[config.mk]
export PLATFORM = asap7
export DESIGN_NAME = branch_resolve_fifo
export DESIGN_NICKNAME = d
export VERILOG_FILES = /design/src/rtl/branch_pkg.sv /design/src/rtl/branch_fifo_ram.sv /design/src/rtl/branch_resolve_fifo.sv
export SDC_FILE = /design/constraint.sdc
export NUM_CORES = 1
export LEC_CHECK = 0
export BUFFER_PORTS_ARGS = -buffer_cell BUFx3_ASAP7_75t_R
export CORE_ASPECT_RATIO = 1.5
export CORE_MARGIN = 1.2
export CORE_UTILIZATION = 24
export CORNER = TC
export CTS_CLUSTER_DIAMETER = 25
export DETAILED_ROUTE_END_ITERATION = 10
export PLACE_DENSITY = 0.5
export SLEW_MARGIN = 40
export SYNTH_ARGS = -nofsm -noshare
export SYNTH_HDL_FRONTEND = slang
export SYNTH_HIERARCHICAL = 1
export SYNTH_MINIMUM_KEEP_SIZE = 0
export SYNTH_SLANG_ARGS = --single-unit
[constraint.sdc]
# times in ps, capacitances in fF
create_clock -name clock -period 660 [get_ports clock]
set_input_delay 66 -clock clock [delete_from_list [all_inputs] [get_ports clock]]
set_output_delay 66 -clock clock [all_outputs]
set_load 1 [all_outputs]
[src/rtl/branch_pkg.sv]
// Shared definitions for the branch resolve FIFO slice.
// Holds the default address width, the queue entry layout, the resolve
// handshake state encoding and the statistics counter width/helper.
package branch_pkg;

   localparam int unsigned BR_ADDR_W = 11;
   localparam int unsigned BR_STAT_W = 16;

   // One predicted branch awaiting resolution
   typedef struct packed {
      logic [BR_ADDR_W-1:0] addr;
      logic                 pred;
   } br_entry_t;

   // Resolve/update handshake towards the BHT
   typedef enum logic [1:0] {
      BR_IDLE   = 2'd0,
      BR_SETUP  = 2'd1,
      BR_STROBE = 2'd2
   } br_state_e;

   // Saturating increment for the statistics counters
   function automatic logic [BR_STAT_W-1:0] br_sat_inc(input logic [BR_STAT_W-1:0] v);
      return (v == '1) ? v : v + BR_STAT_W'(1);
   endfunction

endpackage

[src/rtl/branch_fifo_ram.sv]
// Entry storage for the branch resolve FIFO.
// Ports: clock; we/waddr/wdata single synchronous write port;
//        raddr/rdata asynchronous read port (driven with the head pointer).
module branch_fifo_ram #(
   parameter int unsigned DEPTH = 8,
   parameter int unsigned WIDTH = 12
) (
   input  logic                     clock,
   input  logic                     we,
   input  logic [$clog2(DEPTH)-1:0] waddr,
   input  logic [WIDTH-1:0]         wdata,
   input  logic [$clog2(DEPTH)-1:0] raddr,
   output logic [WIDTH-1:0]         rdata
);

   logic [WIDTH-1:0] mem [DEPTH];

   // Storage needs no reset: an entry is only read after it was written
   always_ff @(posedge clock) begin
      if (we) begin
         mem[waddr] <= wdata;
      end
   end

   assign rdata = mem[raddr];

endmodule

[src/rtl/branch_resolve_fifo.sv]
// In-order buffer of predicted branches awaiting resolution, feeding the
// BHT update port with a registered address/result and a strobe that rises
// one full cycle after the address/result settle.
// Ports:
//   clock, reset (async, active-high)
//   push/push_addr/push_pred           : record a predicted branch
//   full/empty/count                   : occupancy
//   resolve_valid/resolve_taken        : in-order outcome of the head branch
//   resolve_ready                      : resolution can be accepted
//   fifo_branch_addr/branch_result     : BHT update address / outcome
//   update_strobe                      : BHT update clock, one cycle wide
//   mispredict                         : one-cycle pulse during SETUP
//   overflow/underflow                 : sticky error flags
// Optional build macro BRANCH_RESOLVE_STATS_EN adds stat_resolved and
// stat_mispredicted saturating counters.
module branch_resolve_fifo
   import branch_pkg::*;
#(
   parameter int unsigned DEPTH  = 8,
   parameter int unsigned ADDR_W = BR_ADDR_W
) (
   input  logic                       clock,
   input  logic                       reset,
   input  logic                       push,
   input  logic [ADDR_W-1:0]          push_addr,
   input  logic                       push_pred,
   output logic                       full,
   output logic                       empty,
   output logic [$clog2(DEPTH):0]     count,
   input  logic                       resolve_valid,
   input  logic                       resolve_taken,
   output logic                       resolve_ready,
   output logic [ADDR_W-1:0]          fifo_branch_addr,
   output logic                       branch_result,
   output logic                       update_strobe,
   output logic                       mispredict,
   output logic                       overflow,
   output logic                       underflow
`ifdef BRANCH_RESOLVE_STATS_EN
   ,
   output logic [BR_STAT_W-1:0]       stat_resolved,
   output logic [BR_STAT_W-1:0]       stat_mispredicted
`endif
);

   localparam int unsigned PTR_W = $clog2(DEPTH);
   localparam int unsigned CNT_W = PTR_W + 1;

   typedef struct packed {
      logic [ADDR_W-1:0] addr;
      logic              pred;
   } entry_t;

   logic [PTR_W-1:0] head_q;
   logic [PTR_W-1:0] tail_q;
   logic [CNT_W-1:0] count_nx;
   entry_t           head_entry;
   entry_t           push_entry;
   br_state_e        state_q;

   logic accept_c;
   logic pop_c;
   logic mispred_c;
   logic push_ok_c;

   // Accept/pop/flush decisions for this edge
   always_comb begin
      accept_c  = resolve_valid & resolve_ready;
      pop_c     = accept_c & ~empty;
      mispred_c = pop_c & (head_entry.pred ^ resolve_taken);
      // A full queue still takes a push when the head leaves the same edge;
      // a flushing resolve discards the push outright
      push_ok_c = push & (~full | pop_c) & ~mispred_c;
   end

   always_comb begin
      push_entry.addr = push_addr;
      push_entry.pred = push_pred;
   end

   branch_fifo_ram #(
      .DEPTH (DEPTH),
      .WIDTH (ADDR_W + 1)
   ) u_ram (
      .clock (clock),
      .we    (push_ok_c),
      .waddr (tail_q),
      .wdata (push_entry),
      .raddr (head_q),
      .rdata (head_entry)
   );

   // Next occupancy
   always_comb begin
      count_nx = count;
      if (mispred_c) begin
         count_nx = '0;
      end else if (push_ok_c && !pop_c) begin
         count_nx = count + CNT_W'(1);
      end else if (!push_ok_c && pop_c) begin
         count_nx = count - CNT_W'(1);
      end
   end

   // Pointers, occupancy flags and sticky errors
   always_ff @(posedge clock or posedge reset) begin
      if (reset) begin
         head_q    <= '0;
         tail_q    <= '0;
         count     <= '0;
         full      <= 1'b0;
         empty     <= 1'b1;
         overflow  <= 1'b0;
         underflow <= 1'b0;
      end else begin
         if (mispred_c) begin
            head_q <= '0;
            tail_q <= '0;
         end else begin
            if (pop_c)     head_q <= head_q + PTR_W'(1);
            if (push_ok_c) tail_q <= tail_q + PTR_W'(1);
         end
         count <= count_nx;
         full  <= (count_nx == CNT_W'(DEPTH));
         empty <= (count_nx == '0);
         if (push && full && !pop_c) overflow <= 1'b1;
         if (accept_c && empty)      underflow <= 1'b1;
      end
   end

   // BHT update handshake: SETUP holds addr/result one cycle before STROBE
   always_ff @(posedge clock or posedge reset) begin
      if (reset) begin
         state_q          <= BR_IDLE;
         resolve_ready    <= 1'b1;
         update_strobe    <= 1'b0;
         mispredict       <= 1'b0;
         fifo_branch_addr <= '0;
         branch_result    <= 1'b0;
      end else begin
         case (state_q)
            BR_IDLE: begin
               if (pop_c) begin
                  fifo_branch_addr <= head_entry.addr;
                  branch_result    <= resolve_taken;
                  mispredict       <= mispred_c;
                  resolve_ready    <= 1'b0;
                  state_q          <= BR_SETUP;
               end
            end
            BR_SETUP: begin
               mispredict    <= 1'b0;
               update_strobe <= 1'b1;
               state_q       <= BR_STROBE;
            end
            BR_STROBE: begin
               update_strobe <= 1'b0;
               resolve_ready <= 1'b1;
               state_q       <= BR_IDLE;
            end
            default: begin
               mispredict    <= 1'b0;
               update_strobe <= 1'b0;
               resolve_ready <= 1'b1;
               state_q       <= BR_IDLE;
            end
         endcase
      end
   end

`ifdef BRANCH_RESOLVE_STATS_EN
   // Resolution statistics, saturating
   always_ff @(posedge clock or posedge reset) begin
      if (reset) begin
         stat_resolved     <= '0;
         stat_mispredicted <= '0;
      end else if (pop_c) begin
         stat_resolved <= br_sat_inc(stat_resolved);
         if (mispred_c) begin
            stat_mispredicted <= br_sat_inc(stat_mispredicted);
         end
      end
   end
`endif

endmodule

==> summary.txt, run 1 <==
========================================================================================
Critical path class                                                         register to register
Fmax                                                                            1850 MHz
Leading register cell type out of synthesis                                 DFFHQNx1_ASAP7_75t_R
Highest-count cells in the layout ignoring fill and taps                    DFFHQNx1_ASAP7_75t_R (96), NAND2x1_ASAP7_75t_R (89), INVx1_ASAP7_75t_R (80), NOR2x1_ASAP7_75t_R (73), AO21x1_ASAP7_75t_R (65)
Number of port buffers                                                                39
Peak ir drop on the vdd network                                                  4.34 mV
Hold violation total from the final report                                             0
CTS tree                                                                            done
Global route total overflow                                                            0
Iteration count of the initial detailed-routing pass                                   3
Worst Setup Slack, final                                                          119 ps
Crit path arrival time                                                            611 ps
Total wirelength of the detailed-routed design                                   1.76 mm
Number of buffers created by CTS                                                      17
Wire length of the first global-routing pass                                     2.72 mm
Row count                                                                             85
Skew final                                                                       8.38 ps
Detailed Route Iter0 Violations                                                      104
Combinational family with the most area after synthesis                     simple AND/OR/NAND/NOR gates
Crit end category                                                               register
Area share of xor/xnor cells in the synthesized design                             1.66%
Net count of the finished layout                                                     732
Largest fanout of any net on the critical path                                        16
Post-DR wirelength/cell                                                          1.96 um
Req. time, crit path                                                              730 ps
Summed negative setup slack over all endpoints                                      0 ps
Detailed-routed wire length on M3                                                 896 um
Worst-path clk slew                                                                12 ps
M2 WL                                                                             738 um
Total Routing Usage GR                                                             4.75%
DR vias/cell                                                                        6.08
Post-Place Worst Slack                                                            124 ps
Largest net degree at the start of global routing                                     41
Area growth from synthesis to layout                                               15.5%
Syn. warnings                                                                         33
Cell Chain, Critical Path                                                   INVx1 > NOR2x1 > OA211x2 > OR4x1 > XOR2x2 > AND2x2 > NOR2x1 > AND4x1 > BUFx3 > NOR2x1 > AO21x1
Share of synthesized area occupied by flip-flops and latches                       45.6%
Crit share post-route                                                              81.9%
Count of instances resized after the clock tree is built                               0
Cell area after synthesis                                                     87.1 sq um
Post-DRT Antenna Nets                                                                  0
Critical path's largest stage delay                                                70 ps
Gate Count Post-Synth                                                                660
Post-CTS Repair Setup Buffers                                                          0
Routed wl M4                                                                       85 um
Cell seen most often among critical-path stages                             NOR2x1_ASAP7_75t_R
Worst Max-Slew Pin Slew                                                           125 ps
Finish-stage setup viols                                                               0
Area of all placed cells without fillers                                       101 sq um
Type of element launching the critical path                                     register
Dpl cell area                                                                 93.2 sq um
Die outline width                                                                18.0 um
Hold Buf Count CTS                                                                     0
Area enclosed by the die boundary                                              462 sq um
#FFs+latches synth                                                                   127
Reg area                                                                      39.7 sq um
Compound-Gate Fraction of Synth Area                                               20.4%
Critical path buffers and inverters                                                    2
Number of global-route vias before repair                                           5034
Adder-Cell Fraction of Synth Area                                                     0%
Number of clock sinks seen by CTS                                                    127
Most common library cell in the layout ignoring fill and taps               DFFHQNx1_ASAP7_75t_R
RSZ-0062 raised after global routing                                               false
Clk root buf                                                                BUFx8_ASAP7_75t_R
IO Pins                                                                               40
Simple-gate share of the synthesized area                                          22.5%
Htree depth                                                                            4
Initial standard-cell utilization of the core                                      24.5%
Post-Synthesis Mean Instance Area                                            0.132 sq um
Latest clock arrival within the worst-skew pair                                    80 ps
Max-slew headroom                                                                  61.0%
Post-route DRC violation count                                                         0
Slowest CP cell                                                             AND4x1_ASAP7_75t_R
Power per cell area                                                         13800 nW/um^2
Category of cells accounting for the largest share of critical-path delay   simple AND/OR/NAND/NOR gates
Hold WS                                                                          17.4 ps
Pleak                                                                            79.5 nW
Core Footprint                                                                 356 sq um
Die height                                                                       25.7 um
Worst min-delay path category                                               input pin to register
Final standard cell utilization of the core                                        28.3%
Number of pins exceeding their max-slew limit in the final report                      0
Filler instances                                                                    1634
Vias                                                                                5462
Status                                                                      finished clean
Max Root-Sink Buffers                                                                  2
Number of distinct standard cells referenced by the synthesized netlist               32
Estimated wirelength of the detail-placed design                                 1.21 mm
Fraction of layout cells with a size suffix above 1                                28.6%
Final weighted congestion in routability-driven placement                          0.508
Clock period minus worst slack                                                    541 ps
Count of inserted antenna diode cells                                                  0
Share of synthesized flip-flops with an asynchronous set or reset                  24.4%
Highest routing layer actually used                                                   M5
Area of the multi-input gates                                                 38.8 sq um
Max-cap violations                                                                     0
========================================================================================
## layer usage
layer  vias up  track usage [%]
M7           -                0
M6           0                0
M5           0             1.72
M4          30             1.49
M3         134             9.81
M2        3061             10.1
M1        2237                -
## registers in the layout (all words and copies together), names as in the netlist, 2 cells and up
name and count:
count 4, u_ram/mem 96, fifo_branch_addr 11, state_q 2, head_q 3, tail_q 3
## where the power goes
part	switching [mW]	internal, mW
logic	0.254	0.282
clock network	0.108	0.226
registers	0.0841	0.430
total	0.447	0.938
## through the flow
step / power (mW) / instances
final: 1.39 / 898
after global routing: 1.44 / 898
after CTS: 1.40 / 898
after detailed placement: 1.06 / 866
after global placement: 1.06 / 866
after floorplan: 1.00 / 690
## kinds of logic after synthesis
group / count (synthesis)
DFF: 127
other: 1
AOI/OAI and AO/OA: 174
buffers and inverters: 131
xor gates and xnor gates: 9
and+or+nand+nor: 218
## final cells by class
| type | instances | share of cell area (%) |
|---|---|---|
| clock buffer | 27 | 7.02 |
| clock inverter | 5 | 0.420 |
| inverter | 87 | 3.93 |
| multi-input combinational | 401 | 38.5 |
| sequential | 127 | 39.5 |
| tap | 170 | 4.92 |
| tie | 31 | 1.35 |
| timing repair buffer | 50 | 4.35 |
## final timing paths
path                                        from                         endpoint  slack, ps  cells past startpoint
hold reg to reg            underflow$_DFFE_PP0P_            underflow$_DFFE_PP0P_         56                      1
min in group asynchronous                  reset  fifo_branch_addr[1]$_DFFE_PP0P_         20                      3
setup reg to reg           head_q[1]$_DFFE_PP0P_        u_ram/mem[7][1]$_DFFE_PP_        119                     11
hold / removal                      push_addr[7]        u_ram/mem[0][8]$_DFFE_PP_         17                      2
setup / recovery           head_q[1]$_DFFE_PP0P_        u_ram/mem[7][1]$_DFFE_PP_        119                     11
max in group asynchronous                  reset                  empty$_DFF_PP1_        576                      3
## synth_stat cells, types with 2 or more instances
master,count,share of area [%]
BUFx4f_ASAP7_75t_R,5,0.67
AND2x2_ASAP7_75t_R,6,0.60
OA211x2_ASAP7_75t_R,49,6.6
AND4x1_ASAP7_75t_R,4,0.47
DFFHQNx1_ASAP7_75t_R,96,32
DFFASRHQNx1_ASAP7_75t_R,31,13
BUFx3_ASAP7_75t_R,14,1.4
NAND2x1_ASAP7_75t_R,89,8.9
INVx1_ASAP7_75t_R,81,4.1
AND3x1_ASAP7_75t_R,4,0.40
OAI21x1_ASAP7_75t_R,2,0.27
BUFx2_ASAP7_75t_R,13,1.1
XNOR2x2_ASAP7_75t_R,8,1.5
BUFx6f_ASAP7_75t_R,11,1.8
INVx2_ASAP7_75t_R,5,0.33
OR3x1_ASAP7_75t_R,19,1.9
OR5x1_ASAP7_75t_R,2,0.27
NOR2x1_ASAP7_75t_R,73,7.3
OR2x2_ASAP7_75t_R,2,0.20
AO21x1_ASAP7_75t_R,65,6.5
OA21x2_ASAP7_75t_R,51,6.0
OR4x1_ASAP7_75t_R,17,2.0
AOI21x1_ASAP7_75t_R,4,0.54
Note: power is estimated with default switching activity, not from simulation.
==> run 2: changes to the inputs <==
==> constraint.sdc (replaced) <==
# times in ps, capacitances in fF
create_clock -name clock -period 560 [get_ports clock]
set_input_delay 56 -clock clock [delete_from_list [all_inputs] [get_ports clock]]
set_output_delay 56 -clock clock [all_outputs]
set_load 1 [all_outputs]
==> run 2 against run 1 <==
  * Power up 18%
  * Register-to-register slack worse by 47 ps
  * Final area rose by 0.64%
  * Highest routed layer unchanged
==> summary.txt, run 2 (synthesis gave the netlist of run 1 again) <==
========================================================================================
Worst min-delay path category                                               input pin to register
Number of global-route vias before repair                                           4957   -1.5%
Worst Setup Slack, final                                                         72.4 ps   -47.0 ps
CTS tree                                                                            done
Count of inserted antenna diode cells                                                  0   unchanged
Largest Register                                                               u_ram/mem
Crit path arrival time                                                            549 ps   -61 ps
Core Footprint                                                                 356 sq um   unchanged
Number of buffers created by CTS                                                      17   unchanged
Fraction of layout cells with a size suffix above 1                                29.2%   +0.58 points
Number of port buffers                                                                39   unchanged
Area enclosed by the die boundary                                              462 sq um   unchanged
Vias                                                                                5492   +0.55%
Largest fanout of any net on the critical path                                        24   +8
Final weighted congestion in routability-driven placement                          0.513   +0.94%
Largest registers ranked by flip-flop count                                 u_ram/mem: 96 flops, fifo_branch_addr: 11 flops, count: 4 flops
Post-Place Worst Slack                                                           84.5 ps   -39.1 ps
Skew final                                                                       9.41 ps   +1.03 ps
Htree depth                                                                            4   unchanged
Crit end category                                                               register
Wire length of the first global-routing pass                                     2.67 mm   -1.7%
Initial standard-cell utilization of the core                                      24.5%   unchanged
Clock period minus worst slack                                                    488 ps   -53.0 ps
Die outline width                                                                18.0 um   unchanged
Max Root-Sink Buffers                                                                  2   unchanged
Post-route DRC violation count                                                         0   unchanged
Post-CTS Repair Setup Buffers                                                          0   unchanged
Post-DRT Antenna Nets                                                                  0   unchanged
Most used routing layer in global routing                                             M2
Finish-stage setup viols                                                               0   unchanged
M2 capacity usage during global routing                                            9.66%   -0.41 points
Flip-flop count of the largest register after layout                                  96   unchanged
Critical path buffers and inverters                                                    3   +1
Type of element launching the critical path                                     register
Crit share post-route                                                              87.1%   +5.2 points
Critical path's largest stage delay                                                64 ps   -5 ps
Slowest CP cell                                                             DFFASRHQNx1_ASAP7_75t_R
Latest clock arrival within the worst-skew pair                                    82 ps   +2 ps
Worst Max-Slew Pin Slew                                                           167 ps   +42.1 ps
Max-cap violations                                                                     0   unchanged
Total wirelength of the detailed-routed design                                   1.74 mm   -1.1%
GR Layer Usage M4                                                                  1.84%   +0.35 points
Cell Chain, Critical Path                                                   INVx1 > NOR2x1 > OA211x2 > OR4x1 > XOR2x2 > AND2x2 > NOR2x1 > INVx2 > OR4x1 > BUFx3 > NAND2x1 > OA21x2
Pleak                                                                            80.7 nW   +1.5%
DR vias/cell                                                                        6.08   -0.12%
Highest-count cells in the layout ignoring fill and taps                    DFFHQNx1_ASAP7_75t_R (96), NAND2x1_ASAP7_75t_R (89), INVx1_ASAP7_75t_R (80), NOR2x1_ASAP7_75t_R (73), AO21x1_ASAP7_75t_R (65)
RSZ-0062 raised after global routing                                               false
Detailed Route Iter0 Violations                                                       86   -17%
Status                                                                      finished clean
Category of cells accounting for the largest share of critical-path delay   simple AND/OR/NAND/NOR gates
Hold violation total from the final report                                             0   unchanged
Iteration count of the initial detailed-routing pass                                   4   +1
Number of clock sinks seen by CTS                                                    127   unchanged
Max-slew headroom                                                                  47.8%   -13 points
Area growth from synthesis to layout                                               16.3%
Number of pins exceeding their max-slew limit in the final report                      0   unchanged
Row count                                                                             85   unchanged
Total Routing Usage GR                                                             4.66%   -0.091 points
Largest net degree at the start of global routing                                     55   +34%
Post-DR wirelength/cell                                                          1.93 um   -1.8%
Summed negative setup slack over all endpoints                                      0 ps   unchanged
Req. time, crit path                                                              622 ps   -108 ps
Peak ir drop on the vdd network                                                  3.90 mV   -10%
Estimated wirelength of the detail-placed design                                 1.19 mm   -1.4%
Critical path class                                                         register to register
Power per cell area                                                         16200 nW/um^2   +18%
Net count of the finished layout                                                     738   +0.82%
Worst-path clk slew                                                                12 ps   about the same
Most common library cell in the layout ignoring fill and taps               DFFHQNx1_ASAP7_75t_R
IO Pins                                                                               40   unchanged
Clk root buf                                                                BUFx8_ASAP7_75t_R
Fmax                                                                            2050 MHz   +11%
Global route total overflow                                                            0   unchanged
Die height                                                                       25.7 um   unchanged
M3 routing resource usage after global routing                                     9.55%   -0.25 points
========================================================================================
## run 2: cell types whose count changed in the layout (fill, tap and decap cells not counted)
cell / change
BUFx3_ASAP7_75t_R: +5
INVx3_ASAP7_75t_R: -2
BUFx2_ASAP7_75t_R: +1
BUFx8_ASAP7_75t_R: +1
INVx5_ASAP7_75t_R: +1
## run 2: metrics by stage
stage                     instances  power [mW]  area (sq um)  hold slack (ps)  utilization (%)
after floorplan                 690        1.18          88.4             53.7                -
after global placement          871        1.25          93.6             55.7             26.3
after detailed placement        871        1.25          93.6             55.4             26.3
after CTS                       904        1.65           101             2.67             28.5
after global routing            904        1.70           101             2.30             28.5
final                           904        1.64           101             5.01             28.5
## run 2: worst reg2reg max path, delay by kind of cell, from the launching register on
kind	cells	stage delay (ps)
xor gates and xnor gates	1	31
and+or+nand+nor	6	212
DFF	1	64
buffers and inverters	3	81
AOI/OAI and AO/OA	2	81
## run 2: worst paths after layout
kind / from / endpoint / slack (ps) / cells after the start
hold / removal: push_addr[4] / u_ram/mem[7][5]$_DFFE_PP_ / 5 / 2
setup reg to reg: head_q[1]$_DFFE_PP0P_ / u_ram/mem[2][2]$_DFFE_PP_ / 72 / 12
max in group asynchronous: reset / empty$_DFF_PP1_ / 436 / 4
hold reg to reg: underflow$_DFFE_PP0P_ / underflow$_DFFE_PP0P_ / 55 / 1
min in group asynchronous: reset / fifo_branch_addr[10]$_DFFE_PP0P_ / 14 / 3
setup / recovery: head_q[1]$_DFFE_PP0P_ / u_ram/mem[2][2]$_DFFE_PP_ / 72 / 12
## run 2: routing by layer
layer | vias up | wire length [um] | part of all wire [%]
M6 | 0 | 0 | 0
M4 | 28 | 108 | 6.2
M7 | - | 0 | 0
M1 | 2249 | - | -
M2 | 3062 | 713 | 41
M5 | 0 | 38 | 2.2
M3 | 153 | 881 | 51
## run 2: layout make-up
class                           count  area (sq um)
Tie cell                           31          1.36
Sequential cell                   127          39.7
Multi-Input combinational cell    401          38.8
Clock buffer                       28          7.25
Clock inverter                      4         0.379
Inverter                           87          3.95
Timing Repair Buffer               56          4.88
Tap cell                          170          4.96
Fill cell                        1622           254
## run 2: timing repair
item,CTS,global route
gates resized for setup,0,0
endpoints found under the hold margin,11,0
hold buffers,1,0
## run 2: power breakdown
part | leakage (nW) | switching (mW) | internal (mW)
sequential | 27.4 | 0.0993 | 0.507
clock | 11.6 | 0.128 | 0.272
combinational | 41.6 | 0.296 | 0.336
==> run 3: changes to the inputs <==
--- a/config.mk
+++ b/config.mk
@@ -8,11 +8,11 @@
 export BUFFER_PORTS_ARGS = -buffer_cell BUFx3_ASAP7_75t_R
 export CORE_ASPECT_RATIO = 1.5
 export CORE_MARGIN = 1.2
-export CORE_UTILIZATION = 24
+export CORE_UTILIZATION = 30
 export CORNER = TC
 export CTS_CLUSTER_DIAMETER = 25
 export DETAILED_ROUTE_END_ITERATION = 10
-export PLACE_DENSITY = 0.5
+export PLACE_DENSITY = 0.56
 export SLEW_MARGIN = 40
 export SYNTH_ARGS = -nofsm -noshare
 export SYNTH_HDL_FRONTEND = slang
==> run 3 against run 2 <==
  * Combinational power rose by 0.6%
  * Sequential share of layout area up 1.1 points
  * Critical path depth is 1 higher
  * Register-to-register slack about the same
  * Clock skew decreased by 3.7 ps
  * Non-clock buffer count grew 6
  * Die area down 18%
  * Clock-buffer cell count shrank 8
  * Maximum frequency barely moved
  * Sequential power is essentially flat
==> summary.txt, run 3 (synthesis gave the netlist of run 1 again) <==
========================================================================================
Clk root buf                                                                BUFx4_ASAP7_75t_R
Share of power burned in combinational logic                                       42.1%   +3.5 points
Detailed Route Iter0 Violations                                                      112   +30%
Portion of total power attributed to sequential cells                              39.9%   +2.9 points
Area growth from synthesis to layout                                               13.2%
Critical register-to-register path startpoint                               head_q[1]$_DFFE_PP0P_
Iteration count of the initial detailed-routing pass                                   4   unchanged
Max-cap violations                                                                     0   unchanged
Number of port buffers                                                                39   unchanged
Number of pins exceeding their max-slew limit in the final report                      0   unchanged
Relative contribution of the clock network to total power                          18.0%   -6.4 points
Htree depth                                                                            4   unchanged
Net Switching                                                                     516 uW   -1.4%
DR vias/cell                                                                        6.08   +0.15%
Crit end category                                                               register
Net count of the finished layout                                                     744   +0.81%
Peak ir drop on the vdd network                                                  3.39 mV   -13%
Post-DRT Antenna Nets                                                                  0   unchanged
Net switching fraction of the power                                                34.1%   +2.2 points
Largest Register                                                               u_ram/mem
Die outline width                                                                16.3 um   -9.1%
Status                                                                      finished clean
Power consumption                                                                1.51 mW   -7.7%
Total wirelength of the detailed-routed design                                   1.66 mm   -4.5%
CTS tree                                                                            done
Worst-path clk slew                                                                16 ps   +4 ps
Final weighted congestion in routability-driven placement                          0.549   +6.9%
Vias                                                                                5427   -1.2%
Summed negative setup slack over all endpoints                                      0 ps   unchanged
Critical path class                                                         register to register
Largest net degree at the start of global routing                                     45   -18%
Flip-flop count of the largest register after layout                                  96   unchanged
Max-slew headroom                                                                  59.2%   +11 points
Count of inserted antenna diode cells                                                  0   unchanged
Number of global-route vias before repair                                           5087   +2.6%
Post-DR wirelength/cell                                                          1.86 um   -3.3%
Area enclosed by the die boundary                                              380 sq um   -18%
Pleak                                                                            76.5 nW   -5.2%
Number of clock sinks seen by CTS                                                    127   unchanged
Type of element launching the critical path                                     register
Highest-count cells in the layout ignoring fill and taps                    DFFHQNx1_ASAP7_75t_R (96), NAND2x1_ASAP7_75t_R (89), INVx1_ASAP7_75t_R (80), NOR2x1_ASAP7_75t_R (73), AO21x1_ASAP7_75t_R (65)
Number of buffers created by CTS                                                      17   unchanged
Post-CTS Repair Setup Buffers                                                          0   unchanged
Max Root-Sink Buffers                                                                  2   unchanged
Critical path's largest stage delay                                                63 ps   about the same
Slowest CP cell                                                             DFFASRHQNx1_ASAP7_75t_R
Core Footprint                                                                 284 sq um   -20%
Cell Chain, Critical Path                                                   INVx1 > INVx2 > NOR2x1 > OA211x2 > OR4x1 > XOR2x2 > AND2x2 > NOR2x1 > INVx2 > OR4x1 > BUFx3 > NAND2x1 > OA21x2
Skew final                                                                       5.71 ps   -3.70 ps
Worst Max-Slew Pin Slew                                                           131 ps   -36.4 ps
Largest fanout of any net on the critical path                                        24   unchanged
Total Routing Usage GR                                                             5.50%   +0.84 points
Critical path buffers and inverters                                                    4   +1
Largest registers ranked by flip-flop count                                 u_ram/mem: 96 flops, fifo_branch_addr: 11 flops, count: 4 flops
P_int                                                                             996 uW   -11%
Finish-stage setup viols                                                               0   unchanged
Row count                                                                             76   -11%
Crit path arrival time                                                            556 ps   +7 ps
Initial standard-cell utilization of the core                                      30.7%   +6.2 points
Worst min-delay path category                                               input pin to asynchronous set/reset pin
Estimated wirelength of the detail-placed design                                 1.15 mm   -3.8%
Fraction of layout cells with a size suffix above 1                                29.7%   +0.57 points
Req. time, crit path                                                              629 ps   +7 ps
Hold violation total from the final report                                             0   unchanged
Clock period minus worst slack                                                    487 ps   -0.147 ps
Crit share post-route                                                              87.0%   about the same
Latest clock arrival within the worst-skew pair                                    85 ps   +3 ps
Die height                                                                       23.3 um   -9.6%
Category of cells accounting for the largest share of critical-path delay   simple AND/OR/NAND/NOR gates
Power per cell area                                                         15300 nW/um^2   -5.2%
Worst setup path start                                                      head_q[1]$_DFFE_PP0P_
Fmax                                                                            2050 MHz   about the same
RSZ-0062 raised after global routing                                               false
Wire length of the first global-routing pass                                     2.61 mm   -2.2%
Global route total overflow                                                            0   unchanged
Post-route DRC violation count                                                         0   unchanged
IO Pins                                                                               40   unchanged
Most common library cell in the layout ignoring fill and taps               DFFHQNx1_ASAP7_75t_R
========================================================================================
-- run 3: cell count changes in the layout (fill, tap and decap cells not counted) --
cell                 change
BUFx10_ASAP7_75t_R      +12
BUFx3_ASAP7_75t_R        -5
BUFx4f_ASAP7_75t_R       -1
BUFx2_ASAP7_75t_R        +8
BUFx4_ASAP7_75t_R        +1
BUFx8_ASAP7_75t_R        -3
BUFx6f_ASAP7_75t_R       +2
BUFx16f_ASAP7_75t_R     -16
INVx4_ASAP7_75t_R        +1
INVx5_ASAP7_75t_R        +1
INVx3_ASAP7_75t_R        +6
-- run 3: final timing paths --
check,cells past startpoint,to,slack (ps)
setup / recovery,13,u_ram/mem[6][4]$_DFFE_PP_,73
hold / removal,3,fifo_branch_addr[9]$_DFFE_PP0P_,3
setup reg to reg,13,u_ram/mem[6][4]$_DFFE_PP_,73
hold reg to reg,1,underflow$_DFFE_PP0P_,55
max in group asynchronous,3,empty$_DFF_PP1_,495
min in group clock,2,u_ram/mem[7][0]$_DFFE_PP_,4
-- run 3: layout make-up --
| type | instances | area (sq um) |
|---|---|---|
| inverters | 87 | 3.95 |
| clock inverters | 12 | 1.01 |
| repair buffers | 62 | 5.39 |
| tie cells | 31 | 1.36 |
| multi-input cells | 401 | 38.8 |
| fillers | 1349 | 185 |
| clock buffers | 20 | 3.95 |
| flip-flops and latches | 127 | 39.7 |
| well taps | 152 | 4.43 |
-- run 3: worst reg2reg max path, delay by kind of cell, from the launching register on --
family	cells	stage delay [ps]
AO/OA/AOI/OAI	2	83
buffers and inverters	4	99
flip-flops	1	63
XOR/XNOR	1	31
AND/OR/NAND/NOR	6	199
-- run 3: power groups by stage --
stage | logic (mW) | registers (mW) | clock network (mW)
after floorplan | 0.577 | 0.604 | 0
after global placement | 0.633 | 0.614 | 0
after detailed placement | 0.636 | 0.613 | 0
after CTS | 0.640 | 0.605 | 0.276
after global routing | 0.673 | 0.612 | 0.285
final | 0.637 | 0.604 | 0.272
-- run 3: layer usage --
metal / vias up / wire length (um) / GRT usage (%)
M7: - / 0 / 0
M6: 0 / 0 / 0
M5: 0 / 34 / 1.71
M4: 25 / 68 / 1.41
M3: 138 / 874 / 12.1
M2: 3003 / 684 / 11.4
M1: 2261 / - / -
-- run 3: through the flow --
stage	utilization (%)	hold slack [ps]	area [sq um]	worst slack, ps	std cells
final	34.8	2.80	98.6	72.5	892
after global routing	34.8	0.779	98.6	52.2	892
after CTS	34.7	0.393	98.5	76.5	890
after detailed placement	32.8	55.2	92.9	76.6	850
after global placement	32.8	55.7	92.9	82.2	850
after floorplan	-	53.7	88.4	55.1	690
-- run 3: timing repair --
action | 4_1_cts | 5_1_grt
hold endpoints to repair | 28 | 9
gates resized for setup | 0 | 0
hold buffers | 8 | 2
